## config.mk

```make
export PLATFORM = ihp-sg13g2
export DESIGN_NAME = calc_result_reader
export DESIGN_NICKNAME = d
export VERILOG_FILES = /design/src/rtl/calc_pkg.sv /design/src/rtl/calc_slot_seek.sv /design/src/rtl/calc_result_reader.sv
export SDC_FILE = /design/constraint.sdc
export NUM_CORES = 1
export LEC_CHECK = 0
export BUFFER_PORTS_ARGS = -buffer_cell sg13g2_buf_2
export CAP_MARGIN = 5
export CORE_MARGIN = 20
export CORE_UTILIZATION = 51
export DETAILED_ROUTE_END_ITERATION = 16
export PLACE_DENSITY_LB_ADDON = 0.15
export REMOVE_ABC_BUFFERS = 1
export SETUP_SLACK_MARGIN = 0.15
export SYNTH_ARGS = -nofsm -noshare
export SYNTH_HDL_FRONTEND = slang
export SYNTH_SLANG_ARGS = --single-unit
```

## constraint.sdc

```tcl
create_clock -name clk -period 1.8 [get_ports clk]
set_clock_uncertainty 0.1 [all_clocks]
set_input_delay 0.09 -clock clk [delete_from_list [all_inputs] [get_ports clk]]
set_output_delay 0.09 -clock clk [all_outputs]
set_load 0.02 [all_outputs]
```

## src/rtl/calc_pkg.sv

```systemverilog
// rtl/calc_pkg.sv - shared widths, slot codes and reader state encoding
// for the calculator result path.
package calc_pkg;

   localparam int DATA_W = 16;
   localparam int ADDR_W = 2;

   localparam logic [ADDR_W-1:0] SLOT_ADD  = 2'd0;
   localparam logic [ADDR_W-1:0] SLOT_MULT = 2'd1;
   localparam logic [ADDR_W-1:0] SLOT_SUB  = 2'd2;
   localparam logic [ADDR_W-1:0] SLOT_DIV  = 2'd3;

   typedef enum logic [2:0] {
      IDLE,
      SEEK,
      WAIT,
      CAPTURE,
      HOLD
   } reader_state_t;

endpackage

```

## src/rtl/calc_slot_seek.sv

```systemverilog
// rtl/calc_slot_seek.sv - rotating priority pick of the next written slot
// after ptr, falling back to ptr itself when it is the only one.
module calc_slot_seek #(
   parameter int ADDR_W = calc_pkg::ADDR_W
) (
   input  logic [ADDR_W-1:0]        ptr,
   input  logic [(1<<ADDR_W)-1:0]   slot_valid,
   output logic [ADDR_W-1:0]        next_slot,
   output logic                     any_valid
);

   localparam int NSLOT = 1 << ADDR_W;

   // Scan farthest-first so the nearest valid slot (ptr+1) overwrites last.
   always_comb begin
      next_slot = ptr;
      for (int k = NSLOT; k >= 1; k--) begin
         if (slot_valid[ptr + ADDR_W'(k)]) begin
            next_slot = ptr + ADDR_W'(k);
         end
      end
      any_valid = |slot_valid;
   end

endmodule

```

## src/rtl/calc_result_reader.sv

```systemverilog
// rtl/calc_result_reader.sv - snoops result writes, reads valid slots back
// through the registered memory port and presents one at a time to the display.
module calc_result_reader #(
   parameter int DATA_W       = calc_pkg::DATA_W,
   parameter int ADDR_W       = calc_pkg::ADDR_W,
   parameter int DWELL_CYCLES = 100_000_000
) (
   input  logic                     clk,
   input  logic                     rst_n,
   input  logic                     wr_en,
   input  logic [ADDR_W-1:0]        wr_addr,
   input  logic                     clr,
   input  logic                     step,
   input  logic                     auto_en,
   output logic [ADDR_W-1:0]        rd_addr,
   input  logic [DATA_W-1:0]        rd_data,
   output logic [DATA_W-1:0]        disp_data,
   output logic [ADDR_W-1:0]        disp_addr,
   output logic                     disp_valid,
   output logic [(1<<ADDR_W)-1:0]   slot_valid
);

   import calc_pkg::*;

   localparam int NSLOT = 1 << ADDR_W;
   localparam int DW_W  = (DWELL_CYCLES > 1) ? $clog2(DWELL_CYCLES) : 1;
   localparam logic [DW_W-1:0]   DWELL_LAST = DW_W'(DWELL_CYCLES - 1);
   localparam logic [ADDR_W-1:0] PTR_RST    = '1;

   // Assertion is immediate; release is delayed two edges to stay glitch-free.
   logic [1:0] rst_sync_q;
   logic       rst_ni;

   always_ff @(posedge clk or negedge rst_n) begin
      if (!rst_n) rst_sync_q <= '0;
      else        rst_sync_q <= {rst_sync_q[0], 1'b1};
   end
   assign rst_ni = rst_sync_q[1];

   reader_state_t     state_q, state_d;
   logic [ADDR_W-1:0] ptr_q, ptr_d;
   logic [ADDR_W-1:0] rd_addr_q, rd_addr_d;
   logic [DATA_W-1:0] disp_data_q, disp_data_d;
   logic [ADDR_W-1:0] disp_addr_q, disp_addr_d;
   logic              disp_valid_q, disp_valid_d;
   logic [NSLOT-1:0]  slot_valid_q, slot_valid_d;
   logic [DW_W-1:0]   dwell_q, dwell_d;
   logic [ADDR_W-1:0] next_slot;
   logic              any_valid;
   logic              refresh;
   logic              advance;

   calc_slot_seek #(.ADDR_W(ADDR_W)) u_seek (
      .ptr        (ptr_q),
      .slot_valid (slot_valid_q),
      .next_slot  (next_slot),
      .any_valid  (any_valid)
   );

   always_comb begin
      state_d      = state_q;
      ptr_d        = ptr_q;
      rd_addr_d    = rd_addr_q;
      disp_data_d  = disp_data_q;
      disp_addr_d  = disp_addr_q;
      disp_valid_d = disp_valid_q;
      slot_valid_d = slot_valid_q;
      dwell_d      = '0;
      refresh      = wr_en && (wr_addr == rd_addr_q);
      advance      = step || (auto_en && (dwell_q == DWELL_LAST));

      if (wr_en) slot_valid_d[wr_addr] = 1'b1;

      case (state_q)
         IDLE: begin
            if (|slot_valid_q) state_d = SEEK;
         end
         SEEK: begin
            if (any_valid) begin
               rd_addr_d = next_slot;
               ptr_d     = next_slot;
               state_d   = WAIT;
            end else begin
               state_d   = IDLE;
            end
         end
         WAIT: begin
            state_d = refresh ? WAIT : CAPTURE;
         end
         CAPTURE: begin
            disp_data_d  = rd_data;
            disp_addr_d  = rd_addr_q;
            disp_valid_d = 1'b1;
            state_d      = refresh ? WAIT : HOLD;
         end
         HOLD: begin
            if (advance)      state_d = SEEK;
            else if (refresh) state_d = WAIT;
            if (auto_en && !advance) dwell_d = dwell_q + DW_W'(1);
         end
         default: state_d = IDLE;
      endcase

      // Clear overrides everything, including a same-cycle write.
      if (clr) begin
         slot_valid_d = '0;
         state_d      = IDLE;
         disp_valid_d = 1'b0;
         ptr_d        = PTR_RST;
         dwell_d      = '0;
      end
   end

   always_ff @(posedge clk or negedge rst_ni) begin
      if (!rst_ni) begin
         state_q      <= IDLE;
         ptr_q        <= PTR_RST;
         rd_addr_q    <= '0;
         disp_data_q  <= '0;
         disp_addr_q  <= '0;
         disp_valid_q <= 1'b0;
         slot_valid_q <= '0;
         dwell_q      <= '0;
      end else begin
         state_q      <= state_d;
         ptr_q        <= ptr_d;
         rd_addr_q    <= rd_addr_d;
         disp_data_q  <= disp_data_d;
         disp_addr_q  <= disp_addr_d;
         disp_valid_q <= disp_valid_d;
         slot_valid_q <= slot_valid_d;
         dwell_q      <= dwell_d;
      end
   end

   assign rd_addr    = rd_addr_q;
   assign disp_data  = disp_data_q;
   assign disp_addr  = disp_addr_q;
   assign disp_valid = disp_valid_q;
   assign slot_valid = slot_valid_q;

endmodule

```

## ihp-sg13g2_excerpts/config.mk

```make
# From ihp-sg13g2/config.mk (excerpt)
# A value set with ?= is a default, which the design's own settings replace.
export DONT_USE_CELLS += \
sg13g2_lgcp_1 \
sg13g2_sighold \
sg13g2_slgcp_1 \
sg13g2_dfrbp_2
export MIN_ROUTING_LAYER    ?= Metal2
export MAX_ROUTING_LAYER    ?= Metal5
```

## ihp-sg13g2_excerpts/tech.lef

```lef
# From ihp-sg13g2/lef/sg13g2_tech.lef (excerpt)
LAYER Metal1
  TYPE ROUTING ;
  DIRECTION HORIZONTAL ;
  PITCH 0.42 ;
  WIDTH 0.16 ;
END Metal1
LAYER Metal2
  TYPE ROUTING ;
  DIRECTION VERTICAL ;
  PITCH 0.48 ;
  WIDTH 0.20 ;
END Metal2
LAYER Metal3
  TYPE ROUTING ;
  DIRECTION HORIZONTAL ;
  PITCH 0.42 ;
  WIDTH 0.20 ;
END Metal3
LAYER Metal4
  TYPE ROUTING ;
  DIRECTION VERTICAL ;
  PITCH 0.48 ;
  WIDTH 0.20 ;
END Metal4
LAYER Metal5
  TYPE ROUTING ;
  DIRECTION HORIZONTAL ;
  PITCH 0.42 ;
  WIDTH 0.20 ;
END Metal5
# From ihp-sg13g2/lef/sg13g2_stdcell.lef (excerpt)
SITE CoreSite
  CLASS CORE ;
  SIZE 0.48 BY 3.78 ;
END CoreSite
```

## ihp-sg13g2_excerpts/setRC.tcl

```tcl
# From ihp-sg13g2/setRC.tcl (excerpt)
# Resistance in kohm and capacitance in pF, per um of wire. Final timing uses extracted values instead.
set_layer_rc -layer Metal2 -resistance 2.53519E-03 -capacitance 1.69121E-04
set_layer_rc -layer Metal3 -resistance 1.54329E-03 -capacitance 1.82832E-04
set_layer_rc -layer Metal4 -resistance 6.31424E-04 -capacitance 1.66454E-04
set_layer_rc -layer Metal5 -resistance 6.84051E-04 -capacitance 8.57431E-05
set_wire_rc -signal -resistance 2.07259E-03 -capacitance 1.73072E-04
set_wire_rc -clock -resistance 2.48603E-03 -capacitance 1.44812E-04
```

## ihp-sg13g2_excerpts/cells.lib

```liberty
/* An excerpt, not the whole library; the values are those that the flow read. Cells: for some kinds
   of gate, the type with the most total area after synthesis. It also covers part of the worst
   setup path after layout. Delay tables are given for some arcs of that path, cut to the rows and
   columns near its slews and loads. Of an arc's conditions, only those that set its delay on the
   path are kept. Other cells, attributes and tables are omitted. */
/* ihp-sg13g2/lib/sg13g2_stdcell_typ_1p20V_25C.lib */
library (sg13g2_stdcell_typ_1p20V_25C) {
  delay_model : table_lookup;
  capacitive_load_unit (1,pf);
  leakage_power_unit : "1pW";
  time_unit : "1ns";
  voltage_unit : "1V";
  input_threshold_pct_fall : 50;
  input_threshold_pct_rise : 50;
  nom_temperature : 25;
  nom_voltage : 1.2;
  output_threshold_pct_fall : 50;
  output_threshold_pct_rise : 50;
  slew_lower_threshold_pct_fall : 20;
  slew_lower_threshold_pct_rise : 20;
  slew_upper_threshold_pct_fall : 80;
  slew_upper_threshold_pct_rise : 80;
  operating_conditions (sg13g2_stdcell_typ_1p20V_25C) {
    process : 1;
    temperature : 25;
    voltage : 1.2;
  }
  lu_table_template (TIMING_DELAY_7x7ds1) {
    variable_1 : input_net_transition;
    variable_2 : total_output_net_capacitance;
  }
  cell (sg13g2_a221oi_1) {
    area : 14.5152;
    cell_leakage_power : 157.856;
    pin (Y) {
      direction : "output";
      function : "!((A1*A2)+(B1*B2)+C1)";
      timing () {
        related_pin : "B2";
        timing_sense : negative_unate;
        timing_type : combinational;
        when : "(A1 * !A2 * B1 * !C1)";
        cell_rise (TIMING_DELAY_7x7ds1) {
          index_1 ("0.0966, 0.174, 0.3294");
          index_2 ("0.001, 0.0234, 0.039");
          values ( \
            "0.136267, 0.33759, 0.475176", \
            "0.157489, 0.364341, 0.502094", \
            "0.190059, 0.415989, 0.55627" \
          );
        }
      }
    }
    pin (A1) {
      direction : "input";
      capacitance : 0.00296655;
    }
    pin (A2) {
      direction : "input";
      capacitance : 0.00300247;
    }
    pin (B1) {
      direction : "input";
      capacitance : 0.00292453;
    }
    pin (B2) {
      direction : "input";
      capacitance : 0.00302059;
    }
    pin (C1) {
      direction : "input";
      capacitance : 0.0028559;
    }
  }
  cell (sg13g2_buf_1) {
    area : 7.2576;
    pin (X) {
      direction : "output";
      function : "A";
      timing () {
        related_pin : "A";
        timing_sense : positive_unate;
        timing_type : combinational;
        cell_fall (TIMING_DELAY_7x7ds1) {
          index_1 ("0.174, 0.3294");
          index_2 ("0.001, 0.0234, 0.039, 0.0648");
          values ( \
            "0.105421, 0.163464, 0.198522, 0.256115", \
            "0.132725, 0.194589, 0.229552, 0.287209" \
          );
        }
      }
    }
    pin (A) {
      direction : "input";
      capacitance : 0.00226339;
    }
  }
  cell (sg13g2_dfrbpq_1) {
    area : 48.9888;
    cell_leakage_power : 510.516;
    pin (Q) {
      direction : "output";
      function : "IQ";
      timing () {
        related_pin : "CLK";
        timing_sense : non_unate;
        timing_type : rising_edge;
        cell_rise (TIMING_DELAY_7x7ds1) {
          index_1 ("0.0186, 0.0966, 0.174");
          index_2 ("0.0234, 0.039, 0.0648");
          values ( \
            "0.221556, 0.264872, 0.336742", \
            "0.259702, 0.303134, 0.374646", \
            "0.28525, 0.328671, 0.400172" \
          );
        }
      }
    }
    pin (CLK) {
      direction : "input";
      capacitance : 0.00276968;
    }
    pin (D) {
      direction : "input";
      capacitance : 0.00141962;
    }
    pin (RESET_B) {
      direction : "input";
      capacitance : 0.00508666;
    }
    ff (IQ,IQN) {
      clear : "RESET_B'";
      clocked_on : "CLK";
      next_state : "D";
    }
  }
  cell (sg13g2_mux2_1) {
    area : 18.144;
    cell_leakage_power : 246.339;
    pin (X) {
      direction : "output";
      function : "(!S*A0)+(S*A1)";
    }
    pin (A0) {
      direction : "input";
      capacitance : 0.00278055;
    }
    pin (A1) {
      direction : "input";
      capacitance : 0.00288461;
    }
    pin (S) {
      direction : "input";
      capacitance : 0.00505031;
    }
  }
  cell (sg13g2_nand4_1) {
    area : 10.8864;
    pin (Y) {
      direction : "output";
      function : "!(A*B*C*D)";
      timing () {
        related_pin : "B";
        timing_sense : negative_unate;
        timing_type : combinational;
        cell_fall (TIMING_DELAY_7x7ds1) {
          index_1 ("0.0966, 0.174");
          index_2 ("0.001, 0.0234, 0.039");
          values ( \
            "0.0971045, 0.281225, 0.404159", \
            "0.115536, 0.311595, 0.435433" \
          );
        }
      }
      timing () {
        related_pin : "D";
        timing_sense : negative_unate;
        timing_type : combinational;
        cell_fall (TIMING_DELAY_7x7ds1) {
          index_1 ("0.174, 0.3294, 0.6408");
          index_2 ("0.001, 0.0234");
          values ( \
            "0.1265, 0.313436", \
            "0.15249, 0.354015", \
            "0.187634, 0.422377" \
          );
        }
      }
    }
    pin (A) {
      direction : "input";
      capacitance : 0.00287103;
    }
    pin (B) {
      direction : "input";
      capacitance : 0.00301034;
    }
    pin (C) {
      direction : "input";
      capacitance : 0.00302907;
    }
    pin (D) {
      direction : "input";
      capacitance : 0.00299934;
    }
  }
  cell (sg13g2_nor3_1) {
    area : 9.072;
    cell_leakage_power : 95.0841;
    pin (Y) {
      direction : "output";
      function : "!(A+B+C)";
    }
    pin (A) {
      direction : "input";
      capacitance : 0.00301098;
    }
    pin (B) {
      direction : "input";
      capacitance : 0.00302226;
    }
    pin (C) {
      direction : "input";
      capacitance : 0.00289876;
    }
  }
  cell (sg13g2_nor4_1) {
    area : 10.8864;
    pin (Y) {
      direction : "output";
      function : "!(A+B+C+D)";
      timing () {
        related_pin : "A";
        timing_sense : negative_unate;
        timing_type : combinational;
        cell_rise (TIMING_DELAY_7x7ds1) {
          index_1 ("0.0186, 0.0966, 0.174");
          index_2 ("0.001, 0.0234, 0.039");
          values ( \
            "0.11587, 0.382602, 0.56597", \
            "0.141161, 0.408673, 0.592505", \
            "0.158012, 0.427982, 0.612178" \
          );
        }
      }
    }
    pin (A) {
      direction : "input";
      capacitance : 0.00298675;
    }
    pin (B) {
      direction : "input";
      capacitance : 0.003003;
    }
    pin (C) {
      direction : "input";
      capacitance : 0.00297233;
    }
    pin (D) {
      direction : "input";
      capacitance : 0.00283259;
    }
  }
  cell (sg13g2_xnor2_1) {
    area : 14.5152;
    cell_leakage_power : 194.767;
    pin (Y) {
      direction : "output";
      function : "!(A^B)";
    }
    pin (A) {
      direction : "input";
      capacitance : 0.00562179;
    }
    pin (B) {
      direction : "input";
      capacitance : 0.00508831;
    }
  }
}
```

### Word level (Yosys, flattened, before mapping)

Index checks and enable logic that the tools add are counted.

| operators by class | value |
|---|---|
| add/sub/neg operators | 4 |
| magnitude comparators | 5 |
| eq/ne operators | 8 |
| mux-type cells | 29 |
| bitwise operators | 1 |
| reduce and logical (&&, ||, !) cells | 15 |

Operator list:

| kind | number |
|---|---|
| 27-bit two-way mux | 3 |
| 27-bit by 1-bit adder with 27-bit output (second input constant) | 1 |
| 27-bit == test (second input constant) | 1 |
| 3-bit two-way mux | 5 |
| 3-bit one-hot mux with 5 select lines | 1 |
| 2-bit two-way mux | 7 |
| 2-bit by 3-bit < comparator with 1-bit output (second input constant) | 4 |
| 4-bit two-way mux | 2 |
| 2-bit nonzero test | 4 |
| 1-bit two-way mux | 7 |
| 1-bit binary-select mux with 2-bit select | 3 |
| 3-bit by 2-bit == test with 1-bit output (second input constant) | 2 |
| 2-bit AND reduction | 3 |
| 2-bit adder (second input constant) | 2 |
| 1-bit logical AND | 4 |
| 4-bit != test (second input constant) | 1 |
| 4-bit OR | 1 |
| 4-bit OR reduction | 1 |
| 3-bit by 1-bit == test with 1-bit output (second input constant) | 1 |
| 3-bit == test (second input constant) | 1 |
| 3-bit zero test | 1 |
| 3-bit != test (second input constant) | 1 |
| 2-bit by 1-bit adder with 2-bit output (second input constant) | 1 |
| 1-bit demux with 2-bit select | 1 |
| other kinds (4) | 4 |

| word-level totals | value |
|---|---|
| register bits after elaboration | 59 |
| input port bits | 24 |
| output and inout bits | 25 |
| logic and storage cells | 71 |

### Depth between registers and ports, before layout

| logic depth | value |
|---|---|
| word-level depth | 9 |
| mapped depth | 7 |
| depth with buffers taken out | 4 |

### Cells and area by module

A second synthesis with hierarchy kept.

| unflattened totals | value |
|---|---|
| cells, all modules | 275 |
| area, all modules | 5,414.1 µm² |

By module, submodules not included:

| module | times used | cells an instance | area each (µm²) |
|---|---|---|---|
| calc_result_reader | 1 | 260 | 5,261.8 |
| calc_slot_seek | 1 | 15 | 152.4 |

### Worst setup path after synthesis

Ideal clock, no wire load.

| timing path | value |
|---|---|
| path kind | reg2reg |
| start point | register dwell_q[0] |
| end point | register dwell_q[25] |
| arrival | 1.041 ns |
| required time | 1.562 ns |
| setup slack | 0.521 ns |
| stages on the path, launching flop included | 8 |
| clock period less this slack | 1.279 ns |
| path through | dfrbpq_1 > nand4_1 > buf_4 > or4_1 > buf_4 > buf_16 > or3_1 > a221oi_1 |

| between the ends | value |
|---|---|
| longest elaborated chain between the ends | 8 |
| elaborated cells on any way between the ends | 9 |
| classes of those cells | 1 x add/sub; 1 x eq/ne; 3 x mux; 4 x reduce/logical |

Ends and longest elaborated chain:

| element | RTL line | RTL |
|---|---|---|
| from (decl) | calc_result_reader.sv:47 | `logic [DW_W-1:0] dwell_q, dwell_d;` |
| from (signal assigned) | calc_result_reader.sv:132 | `dwell_q <= dwell_d;` |
| parallel branches: the longest is 5 deep, another holds 27-bit by 1-bit adder with 27-bit output | n/a |  |
| 27-bit two-way mux * | calc_result_reader.sv:99 | `if (auto_en && !advance) dwell_d = dwell_q + DW_W'(1);` |
| 27-bit two-way mux * | calc_result_reader.sv:74 | `case (state_q)` |
| 27-bit two-way mux * | calc_result_reader.sv:105 | `if (clr) begin` |
| named net dwell_d[25] | calc_result_reader.sv:47 |  |

Mark *: on every way through the listed nets, which the timed path passes.
A chain may end at the register's enable or synchronous reset.

### Final worst setup path

| timing path | value |
|---|---|
| start point | register dwell_q[0] |
| end point | register dwell_q[22] |

Same word-level chain as after synthesis.

### Cells and area after synthesis, for the excerpt's cell types

Cells by type:

| library cell | number | area of all instances (µm²) |
|---|---|---|
| dfrbpq_1 | 59 | 2,890.3 |
| mux2_1 | 18 | 326.6 |
| a221oi_1 | 16 | 232.2 |
| xnor2_1 | 11 | 159.7 |
| nor3_1 | 15 | 136.1 |
| nand4_1 | 12 | 130.6 |
| nor4_1 | 9 | 98.0 |
| buf_1 | 7 | 50.8 |
| other types (26) | 139 | 1,424.3 |
| all cells | 286 | 5,448.6 |

### Slew, load and delay along the final worst setup path

With extracted wires. A load is pins plus wire; the timer also models wire resistance, so a delay can differ from the table's value at that load.

| launch | value |
|---|---|
| path kind | reg2reg |
| launch clock arrival | 0.3188 ns |

Arcs:

| library cell | pins | edge in and out | input wire delay (ns) | slew at the input (ns) | fanout | load capacitance (pF) | arc delay (ns) |
|---|---|---|---|---|---|---|---|
| dfrbpq_1 | CLK -> Q | rise -> rise | 0.0000 | 0.0289 | 6 | 0.0292 | 0.2426 |
| nand4_1 | B -> Y | rise -> fall | 0.0002 | 0.1240 | 3 | 0.0140 | 0.2124 |
| buf_1 | A -> X | fall -> fall | 0.0002 | 0.1873 | 7 | 0.0318 | 0.1845 |
| nor4_1 | A -> Y | fall -> rise | 0.0004 | 0.1054 | 3 | 0.0179 | 0.3448 |
| nand4_1 | D -> Y | rise -> fall | 0.0004 | 0.3678 | 1 | 0.0048 | 0.1920 |
| a221oi_1 | B2 -> Y | fall -> rise | 0.0000 | 0.1114 | 1 | 0.0037 | 0.1649 |

| at the end point | value |
|---|---|
| arrival | 1.6612 ns |
| required time | 1.8797 ns |
| setup slack | 0.2185 ns |

==> results.md <==
- TritonCTS clock tree: built
- Mux share of post-synthesis cell area: 0.0669
- FMAX: 632 MHz
- Synthesized cell area: 5450 um^2
- Final worst-path cycle share: 0.879
- Post-route DRC: 0
- # rows: 26
- Largest net degree at the start of global routing: 17
- Most common cell after layout, fill and taps aside: dfrbpq_1
- Synthesis-stage register bit count: 59
- Required time of the critical path: 1.88 ns
- Global-route wire length before repair: 15.4 mm
- Initial antenna violation count: 0
- Simple-gate share of the synthesized area: 0.225
- Via count: 2447
- Layout area overhead: 22.9%
- Starting Density: 0.537
- Hold WS: 0.0989 ns
- CP max stage cell: nor4_1
- Die Span Y: 143 um
- Wire per inst: 24.9 um
- # Max-Cap Violations: 0
- PnR worst setup slack: 0.219 ns
- H-tree depth: 4
- Clock transition at path regs: 0.03 ns
- Hold Violations, Final: 0
- Post-cts resize count: 0
- Max incr delay on CP: 0.34 ns
- CP Max Fanout: 7
- Post-synthesis sequential area ratio: 0.530
- Syn Area/Cell: 19.1 um^2
- Worst-Skew Late Latency: 0.32 ns
- Detail Route Antenna Nets: 0
- Crit path time final: 1.58 ns
- N_taps: 0
- RePlAce Congestion: 0.461
- Via density: 6.27
- Critical Path End Type: flip-flop
- Failing checks: max-fanout violations
- Warnings, synthesis: 1
- Worst path cell trace: nand4_1 > buf_1 > nor4_1 > nand4_1 > a221oi_1
- Max rail drop VDD: 4.22 mV
- Post-CTS Setup Inserts: 0
- Initial DRC count: 110
- Num CTS Buffers: 17
- Yosys cell types: 34
- Core Area: 10100 um^2
- Most frequent cells in the layout: dfrbpq_1 (59), buf_2 (49), dlygate4sd3_1 (25)
- Min-Delay Path Class: reg2reg
- Final instance area: 6700 um^2
- Vias in the first global route: 2500
- Clk buf depth: 2
- Final setup fails: 0
- TritonCTS sink count: 59
- Pre-antenna DRT Iters: 4
- I/O pins: 49
- Compound-cell area share of the yosys netlist: 0.0846
- Die W: 143 um
- Net count, final: 411
- Main combinational cell family by area after synthesis: simple AND/OR/NAND/NOR gates
- PortBufs: 48
- Dpl ws: 0.266 ns
- Crit path launch type: flip-flop
- Gr usage total: 0.0677
- CP most frequent cell: nand4_1
- TNS Setup: 0 ns
- Die area: 20600 um^2
- RSZ-0062 raised after global routing: true
- Placed cell areas: 5870 um^2
- Fill cell count: 457
- Pins over their fanout limit: 1
- PD cells: 545 nW/um^2
- GRT Residual Overflow: 0
- Leakage: 266 nW
- Relative slew slack: 0.839
- Post-synthesis cell count: 286
- Arr. time, crit path: 1.66 ns
- Worst Path Class, Setup: reg2reg
- Worst-margin pin slew: 0.403 ns
- Xor-xnor portion of the synthesized cell area: 0.0426
- Dpl hpwl: 6.93 mm
- Root Buffer: buf_4
- Antenna cell count: 0
- Share of post-route cells with drive strength above 1: 0.187
- Total Routed Length: 9.72 mm
- Status: finished with violations
- Max-slew violation count: 0
- Design Power: 3.65 mW
worst paths after layout:
kind / start / to / slack (ns) / depth (start not counted)
worst min-delay path: rst_sync_q[0] / rst_sync_q[1] / 0.1 / 0
min in group asynchronous: rst_n / rst_sync_q[1] / 0.20 / 2
max in group asynchronous: rst_sync_q[1] / dwell_q[0] / 0.75 / 2
worst max register to register: dwell_q[0] / dwell_q[22] / 0.22 / 5
worst min register to register: rst_sync_q[0] / rst_sync_q[1] / 0.1 / 0
worst max-delay path: dwell_q[0] / dwell_q[22] / 0.22 / 5
through the flow:
step | cells | util
global placement | 343 | 0.579
detailed placement | 343 | 0.579
floorplan | 271 | -
CTS | 390 | 0.660
global route | 390 | 0.660
finish | 390 | 0.660
registers in the layout, summed over array words and instances, names as in the netlist:
register    count
disp_data      16
disp_addr       2
slot_valid      4
rst_sync_q      2
state_q         3
rd_addr         2
ptr_q           2
disp_valid      1
dwell_q        27
layout make-up:
type,count,area (um^2),area share
sequential,59,2890,0.432
inverter,12,65.3,0.00976
timing repair buffer,97,1030,0.153
clock buffer,17,392,0.0585
multi-input combinational,199,2290,0.341
clock inverter,5,27.2,0.00407
tie,1,7.26,0.00108
synth_stat cells, drive strengths merged:
library cell,number,area share
and2,9,0.015
or2,4,0.0067
a21oi,8,0.013
a221oi,16,0.043
and4,7,0.019
dfrbpq,59,0.53
nand3b,3,0.0070
buf,15,0.037
xor2,5,0.013
nand2,12,0.017
nand3,13,0.022
nor3,15,0.025
xnor2,11,0.029
nor2,14,0.019
and3,4,0.0093
nor4,9,0.018
tiehi,1,0.0013
inv,12,0.012
or3,7,0.018
mux2,18,0.060
a21o,3,0.0070
nand2b,11,0.018
nand4,12,0.024
o21ai,13,0.022
or4,2,0.0053
nor2b,2,0.0033
mux4,1,0.0070
critical path, delay by kind of cell (launching register included):
kind	cells	cell delay, ns
compound gates	1	0.16
buf+inv	1	0.18
simple gates	3	0.74
flops	1	0.24
kinds of logic (layout without fill, tap and decap cells):
logic type | after synthesis | after routing
AO/OA/AOI/OAI | 40 | 40
XOR/XNOR | 16 | 16
buffers and inverters | 27 | 131
flip-flops | 59 | 59
multiplexers | 19 | 19
other | 1 | 1
AND/OR/NAND/NOR | 124 | 124
where the power goes:
| part | switching (mW) | internal (mW) | total [mW] |
|---|---|---|---|
| combinational | 0.250 | 0.252 | 0.502 |
| sequential | 0.0801 | 2.03 | 2.11 |
| clock | 0.357 | 0.675 | 1.03 |
layer usage:
layer / vias up / wire (um) / track usage / part of all wire
Metal4: 0 / 141 / 0 / 0.015
Metal2: 1120 / 5200 / 0.168 / 0.53
Metal5: - / 0 / 0 / 0
Metal3: 31 / 4380 / 0.110 / 0.45
Metal1: 1296 / - / - / -
timing repair:
item                                    CTS  global route
endpoints found under the hold margin    31             0
endpoints found under the setup margin    0             1
hold buffers                             25             0
(Power assumes the default switching activity.)
